<file path="src/rtl/uart_rx_deser.sv">
// uart_rx_deser: UART receive front end with 16x oversampling, 5-8 data bits, optional parity, one stop bit.
// Ports:
//   CLK, reset            system clock, synchronous active-high reset
//   RxD                   asynchronous serial input, idles high
//   divisor               clocks per 16x tick, 0 disables the receiver
//   wls, pen, eps         word length (5+wls bits), parity enable, even parity select
//   rd_ack, err_clr       RBR read pulse, sticky error clear pulse
//   rx_data, data_ready   receive buffer register and its unread flag
//   rx_strobe             one-cycle pulse when the RBR is loaded
//   overrun_err, parity_err, frame_err, break_det   sticky line-status flags
//   rx_busy               a frame is in progress
module uart_rx_deser #(
  parameter int SYNC_STAGES = 2,
  parameter int DIV_W = 16
) (
  input  logic             CLK,
  input  logic             reset,
  input  logic             RxD,
  input  logic [DIV_W-1:0] divisor,
  input  logic [1:0]       wls,
  input  logic             pen,
  input  logic             eps,
  input  logic             rd_ack,
  input  logic             err_clr,
  output logic [7:0]       rx_data,
  output logic             data_ready,
  output logic             rx_strobe,
  output logic             overrun_err,
  output logic             parity_err,
  output logic             frame_err,
  output logic             break_det,
  output logic             rx_busy
);
  localparam logic [2:0] IDLE   = 3'd0;
  localparam logic [2:0] START  = 3'd1;
  localparam logic [2:0] DATA   = 3'd2;
  localparam logic [2:0] PARITY = 3'd3;
  localparam logic [2:0] STOP   = 3'd4;
  logic [SYNC_STAGES-1:0] sync;
  logic                   rxd;
  logic [2:0]             state;
  logic [DIV_W-1:0]       presc;
  logic [3:0]             cnt;
  logic [2:0]             idx;
  logic [7:0]             sh;
  logic [7:0]             word;
  logic                   par, zero, pe, armed;
  logic                   en, tick, mid, sample, last, done;
  assign rxd     = sync[SYNC_STAGES-1];
  assign en      = divisor != '0;
  // >= rather than == so a divisor lowered mid-frame cannot strand the prescaler
  assign tick    = en && state != IDLE && presc >= divisor - DIV_W'(1);
  assign mid     = tick && cnt == 4'd7;
  assign sample  = tick && cnt == 4'd15;
  assign last    = idx == {1'b0, wls} + 3'd4;
  assign done    = state == STOP && sample;
  // data enters at the MSB, so a short word sits in the upper bits until shifted down
  assign word    = sh >> (2'd3 - wls);
  assign rx_busy = state != IDLE;
  always_ff @(posedge CLK) begin
    if (reset) sync <= '1;
    else sync <= {sync[SYNC_STAGES-2:0], RxD};
  end
  always_ff @(posedge CLK) begin
    if (reset || !en || state == IDLE || tick) presc <= '0;
    else presc <= presc + DIV_W'(1);
  end
  always_ff @(posedge CLK) begin
    if (reset) begin
      state <= IDLE;
      cnt   <= '0;
      idx   <= '0;
      sh    <= '0;
      par   <= 1'b0;
      zero  <= 1'b1;
      pe    <= 1'b0;
      armed <= 1'b1;
    end else if (!en) begin
      state <= IDLE;
      cnt   <= '0;
    end else begin
      if (tick) cnt <= cnt + 4'd1;
      case (state)
        IDLE: begin
          // after a framing error the line must go high before a new start is accepted
          armed <= armed | rxd;
          if (!rxd && armed) begin
            state <= START;
            cnt   <= '0;
          end
        end
        START: if (mid) begin
          cnt <= '0;
          if (rxd) state <= IDLE;
          else begin
            state <= DATA;
            idx   <= '0;
            par   <= 1'b0;
            zero  <= 1'b1;
            pe    <= 1'b0;
          end
        end
        DATA: if (sample) begin
          sh   <= {rxd, sh[7:1]};
          par  <= par ^ rxd;
          zero <= zero & ~rxd;
          idx  <= idx + 3'd1;
          if (last) state <= pen ? PARITY : STOP;
        end
        PARITY: if (sample) begin
          pe    <= par ^ rxd ^ ~eps;
          zero  <= zero & ~rxd;
          state <= STOP;
        end
        STOP: if (sample) begin
          state <= IDLE;
          armed <= rxd;
        end
        default: state <= IDLE;
      endcase
    end
  end
  always_ff @(posedge CLK) begin
    if (reset) begin
      rx_data     <= '0;
      data_ready  <= 1'b0;
      rx_strobe   <= 1'b0;
      overrun_err <= 1'b0;
      parity_err  <= 1'b0;
      frame_err   <= 1'b0;
      break_det   <= 1'b0;
    end else begin
      rx_strobe   <= done;
      if (done) rx_data <= word;
      data_ready  <= done | (data_ready & ~rd_ack);
      overrun_err <= (overrun_err & ~err_clr) | (done & data_ready & ~rd_ack);
      parity_err  <= (parity_err & ~err_clr) | (done & pe);
      frame_err   <= (frame_err & ~err_clr) | (done & ~rxd);
      break_det   <= (break_det & ~err_clr) | (done & ~rxd & zero);
    end
  end
endmodule

</file>
<file path="config.mk">
export PLATFORM = ihp-sg13g2
export DESIGN_NAME = uart_rx_deser
export DESIGN_NICKNAME = d
export VERILOG_FILES = /design/src/rtl/uart_rx_deser.sv
export SDC_FILE = /design/constraint.sdc
export NUM_CORES = 1
export LEC_CHECK = 0
export BUFFER_PORTS_ARGS = -buffer_cell sg13g2_buf_4
export CAP_MARGIN = 20
export CORE_ASPECT_RATIO = 0.75
export CORE_MARGIN = 22
export CORE_UTILIZATION = 54
export DETAILED_ROUTE_END_ITERATION = 8
export PLACE_DENSITY_LB_ADDON = 0.3
export SKIP_LAST_GASP = 1
export SYNTH_ARGS = -nofsm -noshare
export SYNTH_HDL_FRONTEND = slang
export SYNTH_SLANG_ARGS = --single-unit
export TNS_END_PERCENT = 5
</file>
<file path="constraint.sdc">
create_clock -name CLK -period 2.2 [get_ports CLK]
set_clock_uncertainty 0.1 [all_clocks]
set_input_delay 0.44 -clock CLK [delete_from_list [all_inputs] [get_ports CLK]]
set_output_delay 0.44 -clock CLK [all_outputs]
set_load 0.05 [all_outputs]
</file>
==> results of run 1 <==
==> state kept, by name, summed over array words and instances, names as in the netlist, 2 cells and up <==
register	count
cnt	4
idx	3
presc	16
rx_data	8
sh	8
state	3
sync	2
==> layout make-up <==
class | count | area share (%)
clock buffers | 9 | 1.64
clock inverters | 2 | 0.137
inverters | 25 | 1.74
multi-input cells | 342 | 46.1
flip-flops and latches | 54 | 33.3
tie cells | 54 | 4.93
repair buffers | 86 | 12.1
==> timing repair <==
item | in CTS | in global routing
gates resized for setup | 0 | 0
setup buffers | 0 | 1
setup endpoints to repair | 0 | 3
==> metrics by stage <==
step                      setup TNS [ns]  cell area, µm²  cells
final                                  0            7950    572
after global routing              -0.951            7950    572
after CTS                              0            7940    571
after detailed placement           -1.61            7800    560
after floorplan                        0            7210    512
after global placement           -0.0179            7800    560
==> worst paths after layout <==
check	startpoint	end	slack (ns)
hold reg to reg	sync[0]	sync[1]	0.19
setup / recovery	divisor[0]	rx_data[5]	0.09
hold / removal	sync[0]	sync[1]	0.19
setup reg to reg	presc[0]	presc[15]	0.24
==> per-layer routing <==
layer / GRT usage (%) / share of wire (%)
Metal5: 0 / 0
Metal4: 0 / 1.8
Metal3: 11.2 / 47
Metal2: 16.5 / 51
==> Yosys cell counts, drive strengths merged, types with 2 or more instances <==
cell type	number
xnor2	13
or3	6
inv	25
a221oi	12
xor2	9
or2	4
nand3	22
mux4	4
dfrbpq	54
and2	11
or4	4
nand2b	29
nand4	11
nor3	13
a22oi	7
nand2	28
nand3b	3
and3	5
a21oi	29
a21o	13
mux2	17
and4	2
nor2	45
nor4	7
buf	37
o21ai	26
nor2b	22
==> report_power, final <==
| part | total [mW] | switching, mW | internal, mW |
|---|---|---|---|
| clock network | 0.363 | 0.209 | 0.154 |
| registers | 1.32 | 0.00180 | 1.32 |
| logic | 0.141 | 0.0781 | 0.0633 |
| total | 1.82 | 0.289 | 1.53 |
==> kinds of logic after synthesis <==
group	synth area share [%]
compound gates	13.6
flops	38.8
simple gates	28.7
xor+xnor	4.69
mux	6.76
other cells	0.107
buf+inv	7.38
==> metrics.md, run 1 <==
| Metric | Value |
|---|---|
| Layout area overhead | 16.6% |
| Crit-path max FO | 8 |
| WP depth | 14 |
| Initial Util | 55.6% |
| WL/cell | 20.6 µm |
| Max-cap violations | 0 |
| Die Y-Extent | 141 µm |
| Die W | 174 µm |
| # fillers | 642 |
| Min Tclk post-route | 2.11 ns |
| Share of the synthesized area in the top cell type | 38.8% |
| Max Freq | 473 MHz |
| Vias per inst | 5.77 |
| Largest net degree at the start of global routing | 9 |
| Core Region | 12,200 µm² |
| Pwr dens | 230 nW/µm² |
| WHS | 0.188 ns |
| Worst path top cell family by delay | simple AND/OR/NAND/NOR gates |
| Element type at the critical path start | primary input |
| Share of layout cells above drive strength 1 | 11.7% |
| Final Hold Violating Endpoints | 0 |
| First-pass GRT wire length | 19,700 µm |
| Detail Placement HPWL | 9540 µm |
| Share of the yosys chip area belonging to registers | 38.8% |
| Crit path kind | in2reg |
| Crit path capture type | register |
| H-tree levels | 3 |
| Ys flop type | dfrbpq_1 |
| Grt ovf | 0 |
| Final ANT Viol Nets | 0 |
| # IOs | 40 |
| Placer Congestion | 0.497 |
| Seq cells post-synth | 54 |
| Ys Warns | 1 |
| Area contributors post-synth | dfrbpq_1, nor2_1, mux2_1 |
| Root Driver | buf_4 |
| Antenna Cells | 0 |
| Status | finished, final reports clean |
| Final Core Density | 64.9% |
| Vias in the first global route | 3,442 |
| CTS tree | built |
| Final worst slack | 0.0858 ns |
| FF-to-FF path depth | 9 |
| CTS Buffer Depth | 2 |
| Register area | 2650 µm² |
| Worst EP required | 2.21 ns |
| Leak Pwr | 306 nW |
| Fin crit share | 96.1% |
| Final setup viols | 0 |
| Multi-input gate area | 3670 µm² |
| Hold buffers post-CTS | 0 |
| # clock sinks | 54 |
| Die area | 24,500 µm² |
| Total Routing Usage GR | 6.74% |
| IO Port Bufs | 39 |
| Syn_area_per_cell | 14.8 µm² |
| WL Metal3 | 5520 µm |
| Tap cells | 0 |
| Most frequent cells in the layout | dfrbpq_1, tiehi, buf_4 |
| DRT Metal2 WL | 6040 µm |
| Cell Chain, Critical Path | buf_4 > nor3_2 > buf_2 > and4_1 > a221oi_1 > buf_1 > a22oi_1 > or2_1 > nand3_1 > buf_1 > a21o_2 > buf_8 > and3_1 > nor3_1 |
| Pwr Total | 1.82 mW |
| Cell Area, Synth | 6810 µm² |
| DR iter-0 viols | 159 |
| Via count | 3,299 |
| Worst EP arrival | 2.12 ns |
| Clk pin slew, worst setup/hold paths | 0.05 ns |
| Leading area contributor after synthesis | dfrbpq_1 |
| Max-slew violations | 0 |
| CTS buffer count | 9 |
| Post-route DRC | 0 |
| Clk Latency, worst-skew pair | 0.24 ns |
| DP Worst Slack | -0.0747 ns |
| Hold crit path type | reg2reg |
| Post-layout net count | 597 |
| Initial antenna violation count | 0 |
| Hold Path Cell Cnt | 1 |
| Most used cell, CP | buf_1 |
| Drt first pass iters | 4 |
| Metal4 wire length | 210 µm |
| Max-fanout violation count | 0 |
| Worst slew pin tran | 0.243 ns |
| Total Wirelength | 11,800 µm |
| Max stage delay on crit path | 0.20 ns |
| Row cnt | 25 |
| Buf/Inv on CP | 5 |
| Slew margin rel. | 90.3% |
| Crit-path slowest cell | and4_1 |
| Netlist cell types | 38 |
| Worst VDD drop | 0.00426 V |
| Cell count after synthesis | 459 |
Power figures use the tool's default switching activity.
==> run 2: changes to the inputs <==
--- a/config.mk
+++ b/config.mk
@@ -11,7 +11,7 @@
 export CORE_MARGIN = 22
 export CORE_UTILIZATION = 54
 export DETAILED_ROUTE_END_ITERATION = 8
-export PLACE_DENSITY_LB_ADDON = 0.3
+export PLACE_DENSITY = 0.74
 export SKIP_LAST_GASP = 1
 export SYNTH_ARGS = -nofsm -noshare
 export SYNTH_HDL_FRONTEND = slang
==> run 2 against run 1 <==
Effect of this change: final area rose by 0.50%; clock power barely moved; fmax barely moved; via count is 1.5% higher; worst setup slack is essentially flat; routed wire length is 3.8% higher; non-clock buffer count unchanged; global-route usage rose by 0.19 points; sequential power hardly changed; final cell count stayed put; register-to-register slack improved by 0.05 ns; combinational power hardly changed; largest cell class unchanged.
==> metrics.md, run 2 (same netlist as run 1, synthesis figures left out) <==
| Metric | Value |
|---|---|
| Sw Pwr | 0.288 mW (-0.33%) |
| Slew margin rel. | 89.5% (-0.79 points) |
| Largest net degree at the start of global routing | 9 (unchanged) |
| Register area | 2650 µm² (unchanged) |
| Pwr dens | 229 nW/µm² (-0.44%) |
| Worst EP arrival | 2.11 ns (about the same) |
| Max-slew violations | 0 (unchanged) |
| Antenna Cells | 0 (unchanged) |
| Most frequent cells in the layout | dfrbpq_1, tiehi, buf_4 |
| Min Tclk post-route | 2.11 ns (-0.0000974 ns) |
| Logic gate share of total power | 7.9% (about the same) |
| FF-to-FF path depth | 9 (unchanged) |
| Crit-path max FO | 5 (-3) |
| # IOs | 40 (unchanged) |
| Vias per inst | 5.85 (+1.5%) |
| Drt first pass iters | 4 (unchanged) |
| # fillers | 643 (+0.16%) |
| Final Core Density | 65.2% (+0.33 points) |
| Sw frac | 15.8% (-0.062 points) |
| CTS tree | built |
| Final setup viols | 0 (unchanged) |
| Post-route DRC | 0 (unchanged) |
| CTS buffer count | 9 (unchanged) |
| Detail Placement HPWL | 9900 µm (+3.8%) |
| H-tree levels | 3 (unchanged) |
| Placer Congestion | 0.507 (+2.1%) |
| Hold buffers post-CTS | 0 (unchanged) |
| Row cnt | 25 (unchanged) |
| Share of layout cells above drive strength 1 | 12.6% (+0.87 points) |
| Non-Filler Instances | 572 (unchanged) |
| Root Driver | buf_4 |
| Final Hold Violating Endpoints | 0 (unchanged) |
| Crit path capture type | register |
| Final ANT Viol Nets | 0 (unchanged) |
| Status | finished, final reports clean |
| Via count | 3,347 (+1.5%) |
| Die Y-Extent | 141 µm (unchanged) |
| # clock sinks | 54 (unchanged) |
| Worst slew pin tran | 0.263 ns (+0.0197 ns) |
| Total Wirelength | 12,200 µm (+3.8%) |
| Largest register FFs | 16 (unchanged) |
| Tap cells | 0 (unchanged) |
| Max-fanout violation count | 0 (unchanged) |
| Vias in the first global route | 3,395 (-1.4%) |
| Hold Path Cell Cnt | 1 (unchanged) |
| Post-layout net count | 597 (unchanged) |
| TNS Setup | 0 ns (unchanged) |
| IO Port Bufs | 39 (unchanged) |
| Clk pin slew, worst setup/hold paths | 0.05 ns (about the same) |
| Largest Register | presc |
| First-pass GRT wire length | 20,200 µm (+2.7%) |
| Initial antenna violation count | 0 (unchanged) |
| DR iter-0 viols | 162 (+1.9%) |
| Worst EP required | 2.20 ns (about the same) |
| Clk Latency, worst-skew pair | 0.23 ns (about the same) |
| RSZ-0062 raised after global routing | true |
| Initial Util | 55.6% (unchanged) |
| Placed cell areas | 7770 µm² (-0.30%) |
| DP Cell Count | 555 (-0.89%) |
| Element type at the critical path start | primary input |
| Max Freq | 473 MHz (about the same) |
| Total Routing Usage GR | 6.92% (+0.19 points) |
| Hold crit path type | reg2reg |
| Worst VDD drop | 0.00455 V (+6.7%) |
| Top Registers | presc: 16 flops, rx_data: 8 flops, sh: 8 flops |
| Leak Pwr | 303 nW (-1.0%) |
| Fin crit share | 96.1% (about the same) |
| Die W | 174 µm (unchanged) |
| Crit path kind | in2reg |
| Die area | 24,500 µm² (unchanged) |
| Grt ovf | 0 (unchanged) |
| Core Region | 12,200 µm² (unchanged) |
| Multi-input gate area | 3670 µm² (+0.20%) |
| Layout area overhead | 17.2% |
| Internal power | 1.54 mW (+0.13%) |
| Sequential share of power | 72.3% (about the same) |
| CTS Buffer Depth | 2 (unchanged) |
| Final instance area | 7990 µm² (+0.50%) |
| Clk network pwr share | 19.8% (about the same) |
| WL/cell | 21.4 µm (+3.8%) |
| Max-cap violations | 0 (unchanged) |
## run 2: power groups by stage
stage | sequential [mW] | combinational [mW] | clock, mW
floorplan | 1.34 | 0.0880 | 0
global placement | 1.34 | 0.136 | 0
detailed placement | 1.34 | 0.139 | 0
CTS | 1.32 | 0.139 | 0.379
global route | 1.32 | 0.160 | 0.409
finish | 1.32 | 0.144 | 0.362
## run 2: path summary, 6_finish.rpt
check             slack [ns]         to       start
hold / removal          0.19    sync[1]     sync[0]
setup reg to reg        0.29  presc[15]    presc[0]
setup / recovery        0.09        par  divisor[0]
hold reg to reg         0.19    sync[1]     sync[0]
## run 2: cell type report
| class | instances | area share (%) |
|---|---|---|
| clock inverters | 2 | 0.136 |
| tie cells | 54 | 4.91 |
| multi-input cells | 342 | 46.0 |
| flip-flops and latches | 54 | 33.1 |
| inverters | 25 | 1.73 |
| repair buffers | 86 | 12.5 |
| clock buffers | 9 | 1.64 |
## run 2: worst max-delay path, cell delays in order
cell and delay [ns]:
buf_4 0.07, nor3_2 0.11, buf_8 0.10, nand4_1 0.17
a221oi_1 0.26, nand3_1 0.18, or3_1 0.18, nand3_1 0.06
buf_4 0.11, a21o_2 0.12, buf_2 0.10, nand4_1 0.12
a21oi_1 0.09
## run 2: metal layers
layer | vias up | wire (µm) | GRT usage [%]
Metal5 | - | 8 | 0
Metal4 | 4 | 231 | 0
Metal3 | 55 | 5690 | 11.4
Metal2 | 1490 | 6290 | 17.1
Metal1 | 1798 | - | -
## run 2: per-stage QoR
step	hold slack, ns	setup WS [ns]	power [mW]
after floorplan	0.166	0.00505	1.43
after global placement	0.169	-0.0364	1.47
after detailed placement	0.177	-0.156	1.48
after CTS	0.196	0.0799	1.84
after global routing	0.200	-0.0375	1.89
final	0.191	0.0859	1.82
## run 2: what timing repair did
item	in CTS	in global routing
setup endpoints to repair	0	26
gates resized for setup	0	5
setup buffers	0	6
==> run 3: changes to the inputs <==
--- a/config.mk
+++ b/config.mk
@@ -6,12 +6,13 @@
 export NUM_CORES = 1
 export LEC_CHECK = 0
 export BUFFER_PORTS_ARGS = -buffer_cell sg13g2_buf_4
-export CAP_MARGIN = 20
+export CAP_MARGIN = 40
 export CORE_ASPECT_RATIO = 0.75
 export CORE_MARGIN = 22
 export CORE_UTILIZATION = 54
 export DETAILED_ROUTE_END_ITERATION = 8
 export PLACE_DENSITY = 0.74
+export RECOVER_POWER = 100
 export SKIP_LAST_GASP = 1
 export SYNTH_ARGS = -nofsm -noshare
 export SYNTH_HDL_FRONTEND = slang
==> run 3 against run 2 <==
Effect of this change: final cell count is the same; combinational power is essentially flat; routed wire length shrank 0.20%; largest cell class unchanged; sequential power is essentially flat; clock power is essentially flat; critical path type unchanged; flip-flop and latch count is the same; worst setup slack gained 0.0017 ns; largest power group unchanged.
==> metrics.md, run 3 (same netlist as run 1, synthesis figures left out) <==
| Metric | Value |
|---|---|
| Fin crit share | 96.0% (about the same) |
| Post-route DRC | 0 (unchanged) |
| Via count | 3,351 (+0.12%) |
| Grt ovf | 0 (unchanged) |
| Die W | 174 µm (unchanged) |
| Max-cap violations | 0 (unchanged) |
| CP startpoint | divisor[0] |
| Placer Congestion | 0.507 (unchanged) |
| Layout area overhead | 15.6% |
| Hold buffers post-CTS | 0 (unchanged) |
| Sequential share of power | 72.3% (about the same) |
| Worst VDD drop | 0.00286 V (-37%) |
| Core Region | 12,200 µm² (unchanged) |
| Crit Reg-Reg Startpoint | presc[0] |
| Vias per inst | 5.86 (+0.12%) |
| Internal power | 1.54 mW (about the same) |
| # clock sinks | 54 (unchanged) |
| Max-slew violations | 0 (unchanged) |
| Crit-path slowest cell | a221oi_1 |
| Worst EP arrival | 2.11 ns (about the same) |
| Pwr Total | 1.83 mW (about the same) |
| Status | finished, final reports clean |
| Cell Chain, Critical Path | buf_4 > nor3_2 > buf_8 > nand4_1 > a221oi_1 > nand3_1 > or3_1 > nand3_1 > buf_4 > a21o_2 > buf_2 > nand4_1 > a21oi_1 |
| CTS tree | built |
| Post-layout net count | 597 (unchanged) |
| Crit path kind | in2reg |
| Final instance area | 7880 µm² (-1.4%) |
| Final setup viols | 0 (unchanged) |
| # fillers | 658 (+2.3%) |
| Most frequent cells in the layout | dfrbpq_1, tiehi, buf_1 |
| Hold Crit Start | sync[0] |
| Total Routing Usage GR | 6.92% (unchanged) |
| Worst slew pin tran | 0.255 ns (-0.00834 ns) |
| Die Y-Extent | 141 µm (unchanged) |
| Initial antenna violation count | 0 (unchanged) |
| Detail Placement HPWL | 9900 µm (unchanged) |
| Slew margin rel. | 89.8% (+0.33 points) |
| Clk Latency, worst-skew pair | 0.24 ns (about the same) |
| CTS Buffer Depth | 2 (unchanged) |
| Max stage delay on crit path | 0.26 ns (about the same) |
| Largest net degree at the start of global routing | 9 (unchanged) |
| Antenna Cells | 0 (unchanged) |
| DR iter-0 viols | 160 (-1.2%) |
| First-pass GRT wire length | 20,200 µm (unchanged) |
| Clk pin slew, worst setup/hold paths | 0.05 ns (about the same) |
| Element type at the critical path start | primary input |
| Sw frac | 15.9% (+0.066 points) |
| # IOs | 40 (unchanged) |
| Hold crit path type | reg2reg |
| Crit-path max FO | 5 (unchanged) |
| Clk network pwr share | 19.9% (about the same) |
| Leak Pwr | 305 nW (+0.64%) |
| Share of layout cells above drive strength 1 | 9.97% (-2.6 points) |
| WL/cell | 21.3 µm (-0.20%) |
| DP Worst Slack | -0.156 ns (unchanged) |
| Logic gate share of total power | 7.8% (about the same) |
| H-tree levels | 3 (unchanged) |
| Max Freq | 473 MHz (about the same) |
| Drt first pass iters | 4 (unchanged) |
| Top Registers | presc: 16 flops, rx_data: 8 flops, sh: 8 flops |
| Largest register FFs | 16 (unchanged) |
| Final Hold Violating Endpoints | 0 (unchanged) |
| Root Driver | buf_4 |
| Worst EP required | 2.20 ns (about the same) |
| Largest Register | presc |
| Vias in the first global route | 3,395 (unchanged) |
| Final Core Density | 64.3% (-0.89 points) |
| Placed cell areas | 7770 µm² (unchanged) |
| Final worst slack | 0.0875 ns (+0.00166 ns) |
| Row cnt | 25 (unchanged) |
| RSZ-0062 raised after global routing | true |
| CTS buffer count | 9 (unchanged) |
| Tap cells | 0 (unchanged) |
| Min Tclk post-route | 2.11 ns (-0.00166 ns) |
| Max-fanout violation count | 0 (unchanged) |
| Crit path capture type | register |
| Total Wirelength | 12,200 µm (-0.20%) |
| Sw Pwr | 0.289 mW (+0.45%) |
| Final ANT Viol Nets | 0 (unchanged) |
| Initial Util | 55.6% (unchanged) |
| Pwr dens | 232 nW/µm² (+1.4%) |
| Die area | 24,500 µm² (unchanged) |
| IO Port Bufs | 39 (unchanged) |
[run 3: final cells by class]
class                   count  area (µm²)  share of cell area [%]
flip-flops and latches     54        2650                    33.6
inverters                  25         138                    1.75
clock inverters             2        10.9                   0.138
multi-input cells         342        3670                    46.6
repair buffers             86         887                    11.3
tie cells                  54         392                    4.98
clock buffers               9         131                    1.66
[run 3: metal layers]
metal	vias up	track usage (%)	wire (µm)
Metal1	1798	-	-
Metal4	2	0	212
Metal2	1493	17.1	6300
Metal3	58	11.4	5680
Metal5	-	0	1
[run 3: through the flow]
| stage | hold slack [ns] | setup TNS [ns] | instances |
|---|---|---|---|
| after floorplan | 0.166 | 0 | 512 |
| after global placement | 0.169 | -0.388 | 555 |
| after detailed placement | 0.177 | -4.10 | 555 |
| after CTS | 0.196 | 0 | 566 |
| after global routing | 0.200 | -0.380 | 572 |
| final | 0.191 | 0 | 572 |
[run 3: path summary, 6_finish.rpt]
check | slack [ns] | depth (start not counted) | to
hold reg to reg | 0.19 | 1 | sync[1]
setup / recovery | 0.09 | 13 | par
setup reg to reg | 0.29 | 9 | presc[15]
hold / removal | 0.19 | 1 | sync[1]
[run 3: worst max-delay path, delay by kind of cell]
kind / cells / cell delay, ns
buffers and inverters: 4 / 0.38
AOI/OAI and AO/OA: 3 / 0.47
and+or+nand+nor: 6 / 0.82
[run 3: what timing repair did]
action	CTS	global route
setup buffers	0	6
endpoints found under the setup margin	0	26
gates resized for setup	0	5
[run 3: power groups by stage]
stage	logic [mW]	clock network, mW	registers [mW]
floorplan	0.0880	0	1.34
global placement	0.136	0	1.34
detailed placement	0.139	0	1.34
CTS	0.139	0.379	1.32
global route	0.159	0.409	1.32
finish	0.143	0.363	1.32
